## src/rtl/mem_bus_responder_if.sv

```systemverilog
// Byte-serial CPU bus plus the simple synchronous memory port seen by mem_bus_responder.
// The slave modport is the responder; the master modport is the initiator/memory side.
interface mem_bus_responder_if;
    logic       req_i;
    logic       rd_i;
    logic       wr_i;
    logic [7:0] data_i;
    logic       ack_o;
    logic [7:0] data_o;
    logic       data_oe_o;
    logic [1:0] phase_o;
    logic [15:0] mem_addr_o;
    logic       mem_re_o;
    logic       mem_we_o;
    logic [7:0] mem_wdata_o;
    logic [7:0] mem_rdata_i;

    modport slave (
        input  req_i, rd_i, wr_i, data_i, mem_rdata_i,
        output ack_o, data_o, data_oe_o, phase_o,
        output mem_addr_o, mem_re_o, mem_we_o, mem_wdata_o
    );

    modport master (
        output req_i, rd_i, wr_i, data_i, mem_rdata_i,
        input  ack_o, data_o, data_oe_o, phase_o,
        input  mem_addr_o, mem_re_o, mem_we_o, mem_wdata_o
    );
endinterface

```

## src/rtl/mem_bus_responder.sv

```systemverilog
// Memory-side end of the byte-serial req/ack bus: collects address lo/hi and a data byte,
// then issues one read or write on a synchronous memory port and answers with ack.
module mem_bus_responder #(
    parameter int SYNC_STAGES = 2,
    parameter int READ_LAT    = 1
) (
    input  logic clk,
    input  logic rst_n,
    mem_bus_responder_if.slave bus
);

    typedef enum logic [1:0] {IDLE, RDWAIT, ACK} state_t;

    logic req_s, rd_s, wr_s;

    // Control strobes cross from the initiator's clock; data_i is held stable while req is high.
    generate
        if (SYNC_STAGES == 0) begin : g_nosync
            assign {req_s, rd_s, wr_s} = {bus.req_i, bus.rd_i, bus.wr_i};
        end else begin : g_sync
            logic [SYNC_STAGES-1:0][2:0] sync_q;
            always_ff @(posedge clk or negedge rst_n) begin
                if (!rst_n) begin
                    sync_q <= '0;
                end else begin
                    sync_q[0] <= {bus.req_i, bus.rd_i, bus.wr_i};
                    for (int i = 1; i < SYNC_STAGES; i++) begin
                        sync_q[i] <= sync_q[i-1];
                    end
                end
            end
            assign {req_s, rd_s, wr_s} = sync_q[SYNC_STAGES-1];
        end
    endgenerate

    state_t      state_q, state_d;
    logic [1:0]  phase_q, phase_d;
    logic [1:0]  cnt_q, cnt_d;
    logic [15:0] addr_q, addr_d;
    logic [7:0]  wdata_q, wdata_d;
    logic [7:0]  rdata_q, rdata_d;
    logic        ack_q, ack_d;
    logic        oe_q, oe_d;
    logic        re_q, re_d;
    logic        we_q, we_d;

    always_ff @(posedge clk or negedge rst_n) begin
        if (!rst_n) begin
            state_q <= IDLE;
            phase_q <= 2'd0;
            cnt_q   <= 2'd0;
            addr_q  <= 16'h0000;
            wdata_q <= 8'h00;
            rdata_q <= 8'h00;
            ack_q   <= 1'b0;
            oe_q    <= 1'b0;
            re_q    <= 1'b0;
            we_q    <= 1'b0;
        end else begin
            state_q <= state_d;
            phase_q <= phase_d;
            cnt_q   <= cnt_d;
            addr_q  <= addr_d;
            wdata_q <= wdata_d;
            rdata_q <= rdata_d;
            ack_q   <= ack_d;
            oe_q    <= oe_d;
            re_q    <= re_d;
            we_q    <= we_d;
        end
    end

    always_comb begin
        state_d = state_q;
        phase_d = phase_q;
        cnt_d   = cnt_q;
        addr_d  = addr_q;
        wdata_d = wdata_q;
        rdata_d = rdata_q;
        ack_d   = ack_q;
        oe_d    = oe_q;
        re_d    = 1'b0;
        we_d    = 1'b0;

        case (state_q)
            IDLE: begin
                // Dropping both rd and wr mid-transaction abandons the partial address.
                if (phase_q != 2'd0 && !rd_s && !wr_s) begin
                    phase_d = 2'd0;
                end else if (req_s) begin
                    case (phase_q)
                        2'd0: begin
                            addr_d[7:0] = bus.data_i;
                            ack_d       = 1'b1;
                            state_d     = ACK;
                        end
                        2'd1: begin
                            addr_d[15:8] = bus.data_i;
                            ack_d        = 1'b1;
                            state_d      = ACK;
                        end
                        2'd2: begin
                            if (rd_s) begin
                                re_d    = 1'b1;
                                cnt_d   = 2'(READ_LAT);
                                state_d = RDWAIT;
                            end else begin
                                wdata_d = bus.data_i;
                                we_d    = 1'b1;
                                ack_d   = 1'b1;
                                state_d = ACK;
                            end
                        end
                        default: phase_d = 2'd0;
                    endcase
                end
            end
            RDWAIT: begin
                if (cnt_q == 2'd0) begin
                    rdata_d = bus.mem_rdata_i;
                    oe_d    = 1'b1;
                    ack_d   = 1'b1;
                    state_d = ACK;
                end else begin
                    cnt_d = cnt_q - 2'd1;
                end
            end
            ACK: begin
                if (!req_s) begin
                    ack_d   = 1'b0;
                    oe_d    = 1'b0;
                    phase_d = (phase_q == 2'd2) ? 2'd0 : phase_q + 2'd1;
                    state_d = IDLE;
                end
            end
            default: state_d = IDLE;
        endcase
    end

    assign bus.ack_o       = ack_q;
    assign bus.data_o      = rdata_q;
    assign bus.data_oe_o   = oe_q;
    assign bus.phase_o     = phase_q;
    assign bus.mem_addr_o  = addr_q;
    assign bus.mem_re_o    = re_q;
    assign bus.mem_we_o    = we_q;
    assign bus.mem_wdata_o = wdata_q;

endmodule

```

## src/flat_wrapper.sv

```systemverilog
// flat-port wrapper written by rule: the top's interface ports become plain ports
module mem_bus_responder_flat 
#(
    parameter int SYNC_STAGES = 2,
    parameter int READ_LAT    = 1
)
  (clk, rst_n, bus_req_i, bus_rd_i, bus_wr_i, bus_data_i, bus_mem_rdata_i, bus_ack_o, bus_data_o, bus_data_oe_o, bus_phase_o, bus_mem_addr_o, bus_mem_re_o, bus_mem_we_o, bus_mem_wdata_o);
  mem_bus_responder_if bus_i ();
  input  logic clk;
  input  logic rst_n;
  input wire logic [$bits(bus_i.req_i)-1:0] bus_req_i;
  input wire logic [$bits(bus_i.rd_i)-1:0] bus_rd_i;
  input wire logic [$bits(bus_i.wr_i)-1:0] bus_wr_i;
  input wire logic [$bits(bus_i.data_i)-1:0] bus_data_i;
  input wire logic [$bits(bus_i.mem_rdata_i)-1:0] bus_mem_rdata_i;
  output wire logic [$bits(bus_i.ack_o)-1:0] bus_ack_o;
  output wire logic [$bits(bus_i.data_o)-1:0] bus_data_o;
  output wire logic [$bits(bus_i.data_oe_o)-1:0] bus_data_oe_o;
  output wire logic [$bits(bus_i.phase_o)-1:0] bus_phase_o;
  output wire logic [$bits(bus_i.mem_addr_o)-1:0] bus_mem_addr_o;
  output wire logic [$bits(bus_i.mem_re_o)-1:0] bus_mem_re_o;
  output wire logic [$bits(bus_i.mem_we_o)-1:0] bus_mem_we_o;
  output wire logic [$bits(bus_i.mem_wdata_o)-1:0] bus_mem_wdata_o;
  assign bus_i.req_i = bus_req_i;
  assign bus_i.rd_i = bus_rd_i;
  assign bus_i.wr_i = bus_wr_i;
  assign bus_i.data_i = bus_data_i;
  assign bus_i.mem_rdata_i = bus_mem_rdata_i;
  assign bus_ack_o = bus_i.ack_o;
  assign bus_data_o = bus_i.data_o;
  assign bus_data_oe_o = bus_i.data_oe_o;
  assign bus_phase_o = bus_i.phase_o;
  assign bus_mem_addr_o = bus_i.mem_addr_o;
  assign bus_mem_re_o = bus_i.mem_re_o;
  assign bus_mem_we_o = bus_i.mem_we_o;
  assign bus_mem_wdata_o = bus_i.mem_wdata_o;
  mem_bus_responder #(.SYNC_STAGES(SYNC_STAGES), .READ_LAT(READ_LAT)) u_core (.clk(clk), .rst_n(rst_n), .bus(bus_i));
endmodule
```

## config.mk

```make
export PLATFORM = asap7
export DESIGN_NAME = mem_bus_responder_flat
export DESIGN_NICKNAME = d
export VERILOG_FILES = /design/src/rtl/mem_bus_responder_if.sv /design/src/rtl/mem_bus_responder.sv /design/src/flat_wrapper.sv
export SDC_FILE = /design/constraint.sdc
export NUM_CORES = 1
export LEC_CHECK = 0
export BUFFER_PORTS_ARGS = -buffer_cell BUFx2_ASAP7_75t_R
export CAP_MARGIN = 30
export CELL_PAD_IN_SITES_DETAIL_PLACEMENT = 0
export CELL_PAD_IN_SITES_GLOBAL_PLACEMENT = 1
export CORE_MARGIN = 1
export CORE_UTILIZATION = 47
export CORNER = WC
export DETAILED_ROUTE_END_ITERATION = 8
export GPL_ROUTABILITY_DRIVEN = 0
export PLACE_DENSITY = 0.9
export SKIP_LAST_GASP = 1
export SLEW_MARGIN = 20
export SYNTH_ARGS = -nofsm -noshare
export SYNTH_HDL_FRONTEND = slang
export SYNTH_SLANG_ARGS = --single-unit
export TNS_END_PERCENT = 5
```

## constraint.sdc

```tcl
# times in ps, capacitances in fF
create_clock -name clk -period 650 [get_ports clk]
set_input_delay 65 -clock clk [delete_from_list [all_inputs] [get_ports clk]]
set_output_delay 65 -clock clk [all_outputs]
set_load 1 [all_outputs]
```

==> results of run 1 <==
==> repair_timing <==
action	4_1_cts	5_1_grt
endpoints found under the hold margin	33	13
setup buffers	0	0
hold buffers	14	7
==> cells in the final DEF (no fill, tap or decap) <==
| master | count |
|---|---|
| AND2x2_ASAP7_75t_R | 10 |
| AO22x1_ASAP7_75t_R | 1 |
| OR3x1_ASAP7_75t_R | 3 |
| AOI211x1_ASAP7_75t_R | 2 |
| AND4x1_ASAP7_75t_R | 4 |
| INVx2_ASAP7_75t_R | 1 |
| AND5x1_ASAP7_75t_R | 2 |
| NAND2x1_ASAP7_75t_R | 13 |
| CKINVDCx5p33_ASAP7_75t_R | 1 |
| INVx8_ASAP7_75t_R | 1 |
| MAJx2_ASAP7_75t_R | 1 |
| INVx3_ASAP7_75t_R | 2 |
| OA211x2_ASAP7_75t_R | 2 |
| DFFASRHQNx1_ASAP7_75t_R | 48 |
| OR5x1_ASAP7_75t_R | 1 |
| AO21x1_ASAP7_75t_R | 21 |
| OAI21x1_ASAP7_75t_R | 1 |
| AND3x1_ASAP7_75t_R | 10 |
| INVx4_ASAP7_75t_R | 1 |
| AO221x1_ASAP7_75t_R | 1 |
| OR2x2_ASAP7_75t_R | 3 |
| AOI21x1_ASAP7_75t_R | 8 |
| BUFx2_ASAP7_75t_R | 85 |
| INVx1_ASAP7_75t_R | 44 |
| OA21x2_ASAP7_75t_R | 14 |
| TIEHIx1_ASAP7_75t_R | 48 |
| AO21x2_ASAP7_75t_R | 8 |
| AND2x4_ASAP7_75t_R | 1 |
==> registers in the layout, indices dropped and copies added (netlist names) <==
signal,flops
u_core.cnt_q,2
u_core.bus.phase_o,2
u_core.state_q,2
u_core.bus.mem_addr_o,16
u_core.bus.data_o,8
u_core.bus.data_oe_o,1
u_core.bus.ack_o,1
u_core.bus.mem_re_o,1
u_core.bus.mem_we_o,1
u_core.bus.mem_wdata_o,8
u_core.g_sync.sync_q,6
==> final cells by class <==
class | count | area [um2] | area share [%]
Clock inverter | 3 | 0.4666 | 1.128
Tap cell | 60 | 1.750 | 4.230
Sequential cell | 48 | 18.20 | 43.99
Clock buffer | 5 | 0.3645 | 0.8812
Multi-Input combinational cell | 106 | 10.44 | 25.24
Timing Repair Buffer | 80 | 5.832 | 14.10
Inverter | 47 | 2.216 | 5.358
Tie cell | 48 | 2.100 | 5.076
==> through the flow <==
| step | util [%] | cells | hold slack [ps] | power (mW) |
|---|---|---|---|---|
| 4_1_cts | 61.05 | 390 | 1.333 | 0.2593 |
| 2_1_floorplan | - | 262 | 36.75 | 0.2013 |
| 5_1_grt | 61.81 | 397 | 0.2260 | 0.2696 |
| 3_3_place_gp | 58.28 | 368 | 67.23 | 0.2261 |
| 3_5_place_dp | 58.28 | 368 | 68.25 | 0.2279 |
| 6_report | 61.81 | 397 | 5.293 | 0.2583 |
==> power breakdown <==
part	switching, mW	leakage (nW)	internal (mW)
Clock	0.0230	8.73	0.00844
Sequential	0.0174	108	0.0939
Combinational	0.0506	268	0.0644
==> cell families after synthesis <==
family | synth area share [%]
AO/OA/AOI/OAI | 18.38
adder cells (fa/ha/maj) | 0.4025
flip-flops | 55.81
other | 0.1342
AND/OR/NAND/NOR | 13.24
buffers and inverters | 12.03
==> worst register-to-register path, delay by kind of cell, from the launching register on <==
family	cells	stage delay, ps
AOI/OAI and AO/OA	1	39
buffers and inverters	1	43
DFF	1	153
and+or+nand+nor	2	187
==> final timing paths <==
| kind | to |
|---|---|
| hold / removal | u_core.bus.mem_addr_o[5] |
| setup reg to reg | u_core.bus.mem_addr_o[3] |
| min in group asynchronous | u_core.bus.mem_addr_o[9] |
| max in group asynchronous | u_core.bus.ack_o |
| setup / recovery | u_core.bus.mem_addr_o[3] |
| hold reg to reg | u_core.g_sync.sync_q[5] |
==> metal layers <==
metal	part of all wire [%]	wire, um
M6	0	0
M4	9.1	55
M5	2.8	17
M7	0	0
M2	37	227
M3	50	305
==> flow_summary.json, run 1 <==
{
  "maxCapViolCount": 0,
  "worst_slew_pin_slew_ps": 210.4,
  "synth.top_cells.by_area": "DFFASRHQNx1_ASAP7_75t_R, INVx1_ASAP7_75t_R, AO21x1_ASAP7_75t_R, OA21x2_ASAP7_75t_R, NAND2x1_ASAP7_75t_R",
  "mappedNetlistArea_um2": 32.60,
  "placement.setup.worst_slack_ps": 216.8,
  "stdcell_area_um2": 41.36,
  "diodes": 0,
  "power.static_leakage_nw": 384.9,
  "postSynth.asyncResetShare_pct": 100.0,
  "synth-seq-cells": 48,
  "clk-insertion-delay-late_ps": 86,
  "final-setup-viol-count": 0,
  "synth_warnings": 1,
  "fp.dieArea_um2": 106.7,
  "cts-resized-gates": 0,
  "drt-initial-drc-count": 43,
  "globalRouteTotalUtil_pct": 7.195,
  "synthMostInstantiatedCell": "DFFASRHQNx1_ASAP7_75t_R",
  "grt_pass1_vias": 2140,
  "critical_path_class": "register to register",
  "wire_length_of_the_first_global_routing_pass_um": 1000,
  "crit_path_start": "u_core.state_q[0]",
  "cell_chain_critical_path": "INVx1 -> OR5x1 -> NAND2x1 -> OA21x2",
  "period_share_pct": 68.77,
  "final_period_minus_worst_setup_slack_ps": 447.0,
  "netlist_top_cells_count": "DFFASRHQNx1_ASAP7_75t_R, INVx1_ASAP7_75t_R, AO21x1_ASAP7_75t_R",
  "global_route.usage.m4_pct": 2.919,
  "filler_cells": 382,
  "fp.coreArea_um2": 66.92,
  "grt_use_m2_pct": 15.17,
  "layout-area-overhead-vs-synth_pct": 26.88,
  "grt_start_max_net_pins": 26,
  "timing.fmax_mhz": 2237,
  "synth.lib_cells_used.distinct": 30,
  "cell_count_after_synthesis": 215,
  "fin_worst_skew_ps": 9.682,
  "yosysSeqAreaShare_pct": 55.81,
  "cts_tree": "done",
  "critical_path_max_stage_delay_ps": 153,
  "drc": 0,
  "result_of_the_run": "finished, final reports clean",
  "critPathLaunchType": "register",
  "dr.pass1.iters": 4,
  "totalWireLength_um": 606,
  "grt.busiest_layer": "M2",
  "maximum_vdd_drop_uv": 1742,
  "cts-buffers-inserted": 5,
  "synth_top_area_share_pct": 55.81,
  "dp.final_hpwl_um": 451.4,
  "power.density_cell_area_nw_per_um2": 6244,
  "initial_core_util_pct": 48.71,
  "setup-tns-final_ps": 0,
  "worst_hold_path_type": "primary input to register",
  "r2r_setup_slack_ps": 203,
  "synth_largest_area_cell": "DFFASRHQNx1_ASAP7_75t_R",
  "clock_path_buffers": 2,
  "critical_path_peak_fanout": 16,
  "viasPerCell": 5.698,
  "grt_util_m3_pct": 14.92,
  "postLayoutSetupSlackWorst_ps": 203.0,
  "synth_ff_type": "DFFASRHQNx1_ASAP7_75t_R",
  "die_width_um": 10.33,
  "worstHoldPathCells": 2,
  "critPathTopFamily": "simple AND/OR/NAND/NOR gates",
  "floorplan.io_pins": 59,
  "timing.critical_path.depth": 4,
  "crit-reg2reg-launch": "u_core.state_q[0]",
  "timing.critical_path.required_ps": 710,
  "layout.nets": 357,
  "detail-route-antenna-nets": 0,
  "h-tree-depth": 2,
  "total_cell_area_at_the_placement_stage_um2": 39.00,
  "clockRootBuffer": "BUFx2_ASAP7_75t_R",
  "reg2reg_depth": 4,
  "place.port_buffers": 58,
  "rows": 30,
  "worst_hold_startpoint": "bus_data_i[5]",
  "slew_headroom_pct": 34.25,
  "critical_path.n_buffers_inverters": 1,
  "endpoint_kind": "register",
  "setup_repair_after_global_routing_missed_its_margin": "false",
  "cp_data_arrival_time_ps": 507,
  "finalHoldViolCount": 0,
  "grt_remaining_overflow": 0,
  "syn-mean-instance-area_um2": 0.1516,
  "number_of_clock_sinks": 48,
  "drive_above_1_share_pct": 38.58,
  "cell_at_the_slowest_stage_of_the_critical_path": "DFFASRHQNx1_ASAP7_75t_R",
  "die_y_um": 10.33,
  "timing_max_transition_violations_final": 0,
  "routed_wire_length_per_instance_um": 1.526,
  "routed-via-count": 2262,
  "worst_setup_hold_path_clk_slew_ps": 69
}
No activity file was read; power rests on OpenSTA's default activity.
==> run 2: changes to the inputs <==
--- a/config.mk
+++ b/config.mk
@@ -5,16 +5,17 @@
 export SDC_FILE = /design/constraint.sdc
 export NUM_CORES = 1
 export LEC_CHECK = 0
+export ABC_AREA = 1
 export BUFFER_PORTS_ARGS = -buffer_cell BUFx2_ASAP7_75t_R
 export CAP_MARGIN = 30
 export CELL_PAD_IN_SITES_DETAIL_PLACEMENT = 0
 export CELL_PAD_IN_SITES_GLOBAL_PLACEMENT = 1
 export CORE_MARGIN = 1
-export CORE_UTILIZATION = 47
+export CORE_UTILIZATION = 39
 export CORNER = WC
 export DETAILED_ROUTE_END_ITERATION = 8
 export GPL_ROUTABILITY_DRIVEN = 0
-export PLACE_DENSITY = 0.9
+export PLACE_DENSITY = 0.8
 export SKIP_LAST_GASP = 1
 export SLEW_MARGIN = 20
 export SYNTH_ARGS = -nofsm -noshare
==> constraint.sdc (replaced) <==
# times in ps, capacitances in fF
create_clock -name clk -period 400 [get_ports clk]
set_input_delay 40 -clock clk [delete_from_list [all_inputs] [get_ports clk]]
set_output_delay 40 -clock clk [all_outputs]
set_load 1 [all_outputs]
==> run 2 against run 1 <==
Die area up 17%. Clock-buffer cell count unchanged. Cell count up 13%. First-iteration DRC count down 35%. Clock power up 66%. Via count up 3.8%. Register-to-register slack worse by 190 ps. Non-clock buffer count up 31. Worst setup slack worse by 190 ps. Clock skew down 0.60 ps. Global-route usage down 0.82 points.
==> flow_summary.json, run 2 <==
{
  "total_cell_area_at_the_placement_stage_um2": 40.59,
  "maxCapViolCount": 0,
  "wire_length_of_the_first_global_routing_pass_um": 1020,
  "worst_hold_path_type": "primary input to register",
  "worst_slew_pin_slew_ps": 144.8,
  "timing.fmax_mhz": 2598,
  "die_y_um": 11.19,
  "dp.final_hpwl_um": 431.4,
  "layout-area-overhead-vs-synth_pct": 35.43,
  "drive_above_1_share_pct": 36.55,
  "syn-mean-instance-area_um2": 0.1463,
  "mappedNetlistArea_um2": 32.92,
  "clockRootBuffer": "BUFx2_ASAP7_75t_R",
  "final_period_minus_worst_setup_slack_ps": 384.9,
  "routed-via-count": 2348,
  "timing.critical_path.required_ps": 461,
  "stdcell_count": 449,
  "placement.setup.worst_slack_ps": 31.32,
  "layout.core_utilization_pct": 54.83,
  "synthMostInstantiatedCell": "INVx1_ASAP7_75t_R",
  "detail-route-antenna-nets": 0,
  "layout.nets": 403,
  "stdcell_area_um2": 44.59,
  "power.density_cell_area_nw_per_um2": 9550,
  "critical_path_class": "register to register",
  "dpl.cell_count": 395,
  "final-setup-viol-count": 0,
  "synth_largest_area_cell": "DFFASRHQNx1_ASAP7_75t_R",
  "power.static_leakage_nw": 414.7,
  "cts_tree": "done",
  "floorplan.io_pins": 59,
  "number_of_clock_sinks": 48,
  "globalRouteTotalUtil_pct": 6.373,
  "drt-initial-drc-count": 28,
  "postLayoutSetupSlackWorst_ps": 15.10,
  "synth_ff_type": "DFFASRHQNx1_ASAP7_75t_R",
  "fp.dieArea_um2": 125.1,
  "drc": 0,
  "result_of_the_run": "finished, final reports clean",
  "setup-tns-final_ps": 0,
  "initial_core_util_pct": 40.49,
  "rows": 33,
  "synth.top_cells.by_area": "DFFASRHQNx1_ASAP7_75t_R, OAI21x1_ASAP7_75t_R, INVx1_ASAP7_75t_R, NOR2x1_ASAP7_75t_R, NAND2x1_ASAP7_75t_R",
  "grt_start_max_net_pins": 28,
  "grt_remaining_overflow": 0,
  "cts-buffers-inserted": 5,
  "number_of_flip_flops_under_the_largest_register_name": 16,
  "postSynth.asyncResetShare_pct": 100.0,
  "viasPerCell": 5.229,
  "cell_count_after_synthesis": 225,
  "critPathLaunchType": "register",
  "synth.lib_cells_used.distinct": 24,
  "fp.coreArea_um2": 81.31,
  "maximum_vdd_drop_uv": 2154,
  "r2r_setup_slack_ps": 15,
  "critical_path_peak_fanout": 16,
  "dr.pass1.iters": 3,
  "netlist_top_cells_count": "INVx1_ASAP7_75t_R, DFFASRHQNx1_ASAP7_75t_R, OAI21x1_ASAP7_75t_R",
  "clock_path_buffers": 2,
  "slew_headroom_pct": 54.74,
  "grt_pass1_vias": 2277,
  "endpoint_kind": "register",
  "finalHoldViolCount": 0,
  "worst_setup_hold_path_clk_slew_ps": 71,
  "timing_max_transition_violations_final": 0,
  "period_share_pct": 96.23,
  "synth_top_area_share_pct": 55.27,
  "clk-insertion-delay-late_ps": 86,
  "routed_wire_length_per_instance_um": 1.354,
  "synth_warnings": 1,
  "setup_repair_after_global_routing_missed_its_margin": "false",
  "totalWireLength_um": 608,
  "synth-seq-cells": 48,
  "yosysSeqAreaShare_pct": 55.27,
  "place.port_buffers": 58,
  "layout.cells.most_common": "BUFx2_ASAP7_75t_R",
  "diodes": 0,
  "fin_worst_skew_ps": 9.086,
  "die_width_um": 11.19,
  "cp_data_arrival_time_ps": 446,
  "cts-resized-gates": 0,
  "layout_common_cells": "BUFx2_ASAP7_75t_R, INVx1_ASAP7_75t_R, DFFASRHQNx1_ASAP7_75t_R, TIEHIx1_ASAP7_75t_R, OAI21x1_ASAP7_75t_R",
  "h-tree-depth": 2
}
-- run 2: changes by cell type after synthesis, sizes merged, moves of 6 or more --
cell / before / now
NOR2: 0 / 24
NAND2: 13 / 21
OAI21: 1 / 25
INV: 47 / 57
AO21: 29 / 19
AND2: 11 / 5
AND3: 10 / 3
AOI21: 8 / 2
-- run 2: layer usage --
layer	track usage [%]	vias to the layer above	part of all wire (%)	routed length, um
M1	-	935	-	-
M2	13.70	1243	38	228
M3	12.49	129	48	292
M4	2.403	41	9.0	55
M5	2.731	0	5.1	31
M6	0	0	0	0
M7	0	-	0	0
-- run 2: power by group --
group          total (mW)  internal, mW  leakage, nW  switching, mW
clock              0.0522        0.0139         9.31         0.0383
combinational       0.196        0.0971          293         0.0984
sequential          0.178         0.156          112         0.0223
-- run 2: logic make-up (layout without fill, tap and decap cells) --
logic type | count (synthesis) | after routing | share of synthesized area [%]
compound gates | 55 | 55 | 17.40
buf+inv | 65 | 176 | 11.29
flops | 48 | 48 | 55.27
simple gates | 56 | 56 | 15.90
other cells | 1 | 48 | 0.1329
-- run 2: final timing paths --
kind / endpoint / depth (start not counted) / from
setup / recovery: u_core.bus.mem_addr_o[13] / 7 / u_core.bus.phase_o[1]
hold / removal: u_core.bus.mem_wdata_o[6] / 4 / bus_data_i[6]
setup reg to reg: u_core.bus.mem_addr_o[13] / 7 / u_core.bus.phase_o[1]
hold reg to reg: u_core.g_sync.sync_q[5] / 1 / u_core.g_sync.sync_q[2]
max in group asynchronous: u_core.bus.mem_we_o / 4 / rst_n
min in group asynchronous: u_core.bus.mem_addr_o[12] / 4 / rst_n
-- run 2: through the flow --
step / power [mW] / hold slack (ps)
after global placement: 0.3712 / 47.05
after floorplan: 0.3221 / 11.75
final: 0.4258 / 4.634
after CTS: 0.4289 / 0.3643
after global routing: 0.4459 / 1.843
after detailed placement: 0.3725 / 46.94
-- run 2: timing repair --
item                      in CTS  in global routing
hold endpoints to repair      51                  2
hold buffers                  44                  2
setup buffers                  0                  0
-- run 2: worst max-delay path, stage by stage, from the launching register on --
cell and delay (ps):
DFFASRHQNx1_ASAP7_75t_R 130, BUFx2_ASAP7_75t_R 56, INVx5_ASAP7_75t_R 14, NOR2x1_ASAP7_75t_R 17
AND4x1_ASAP7_75t_R 30, BUFx3_ASAP7_75t_R 49, NAND2x1_ASAP7_75t_R 27, OA21x2_ASAP7_75t_R 34
-- run 2: area by class of cell --
class                   instances  area (um2)
clock buffers                   5      0.3645
tie cells                      48       2.100
flip-flops and latches         48       18.20
well taps                      66       1.925
clock inverters                 3      0.2770
fillers                       448       36.73
repair buffers                111       8.179
multi-input cells             111       10.96
inverters                      57       2.581
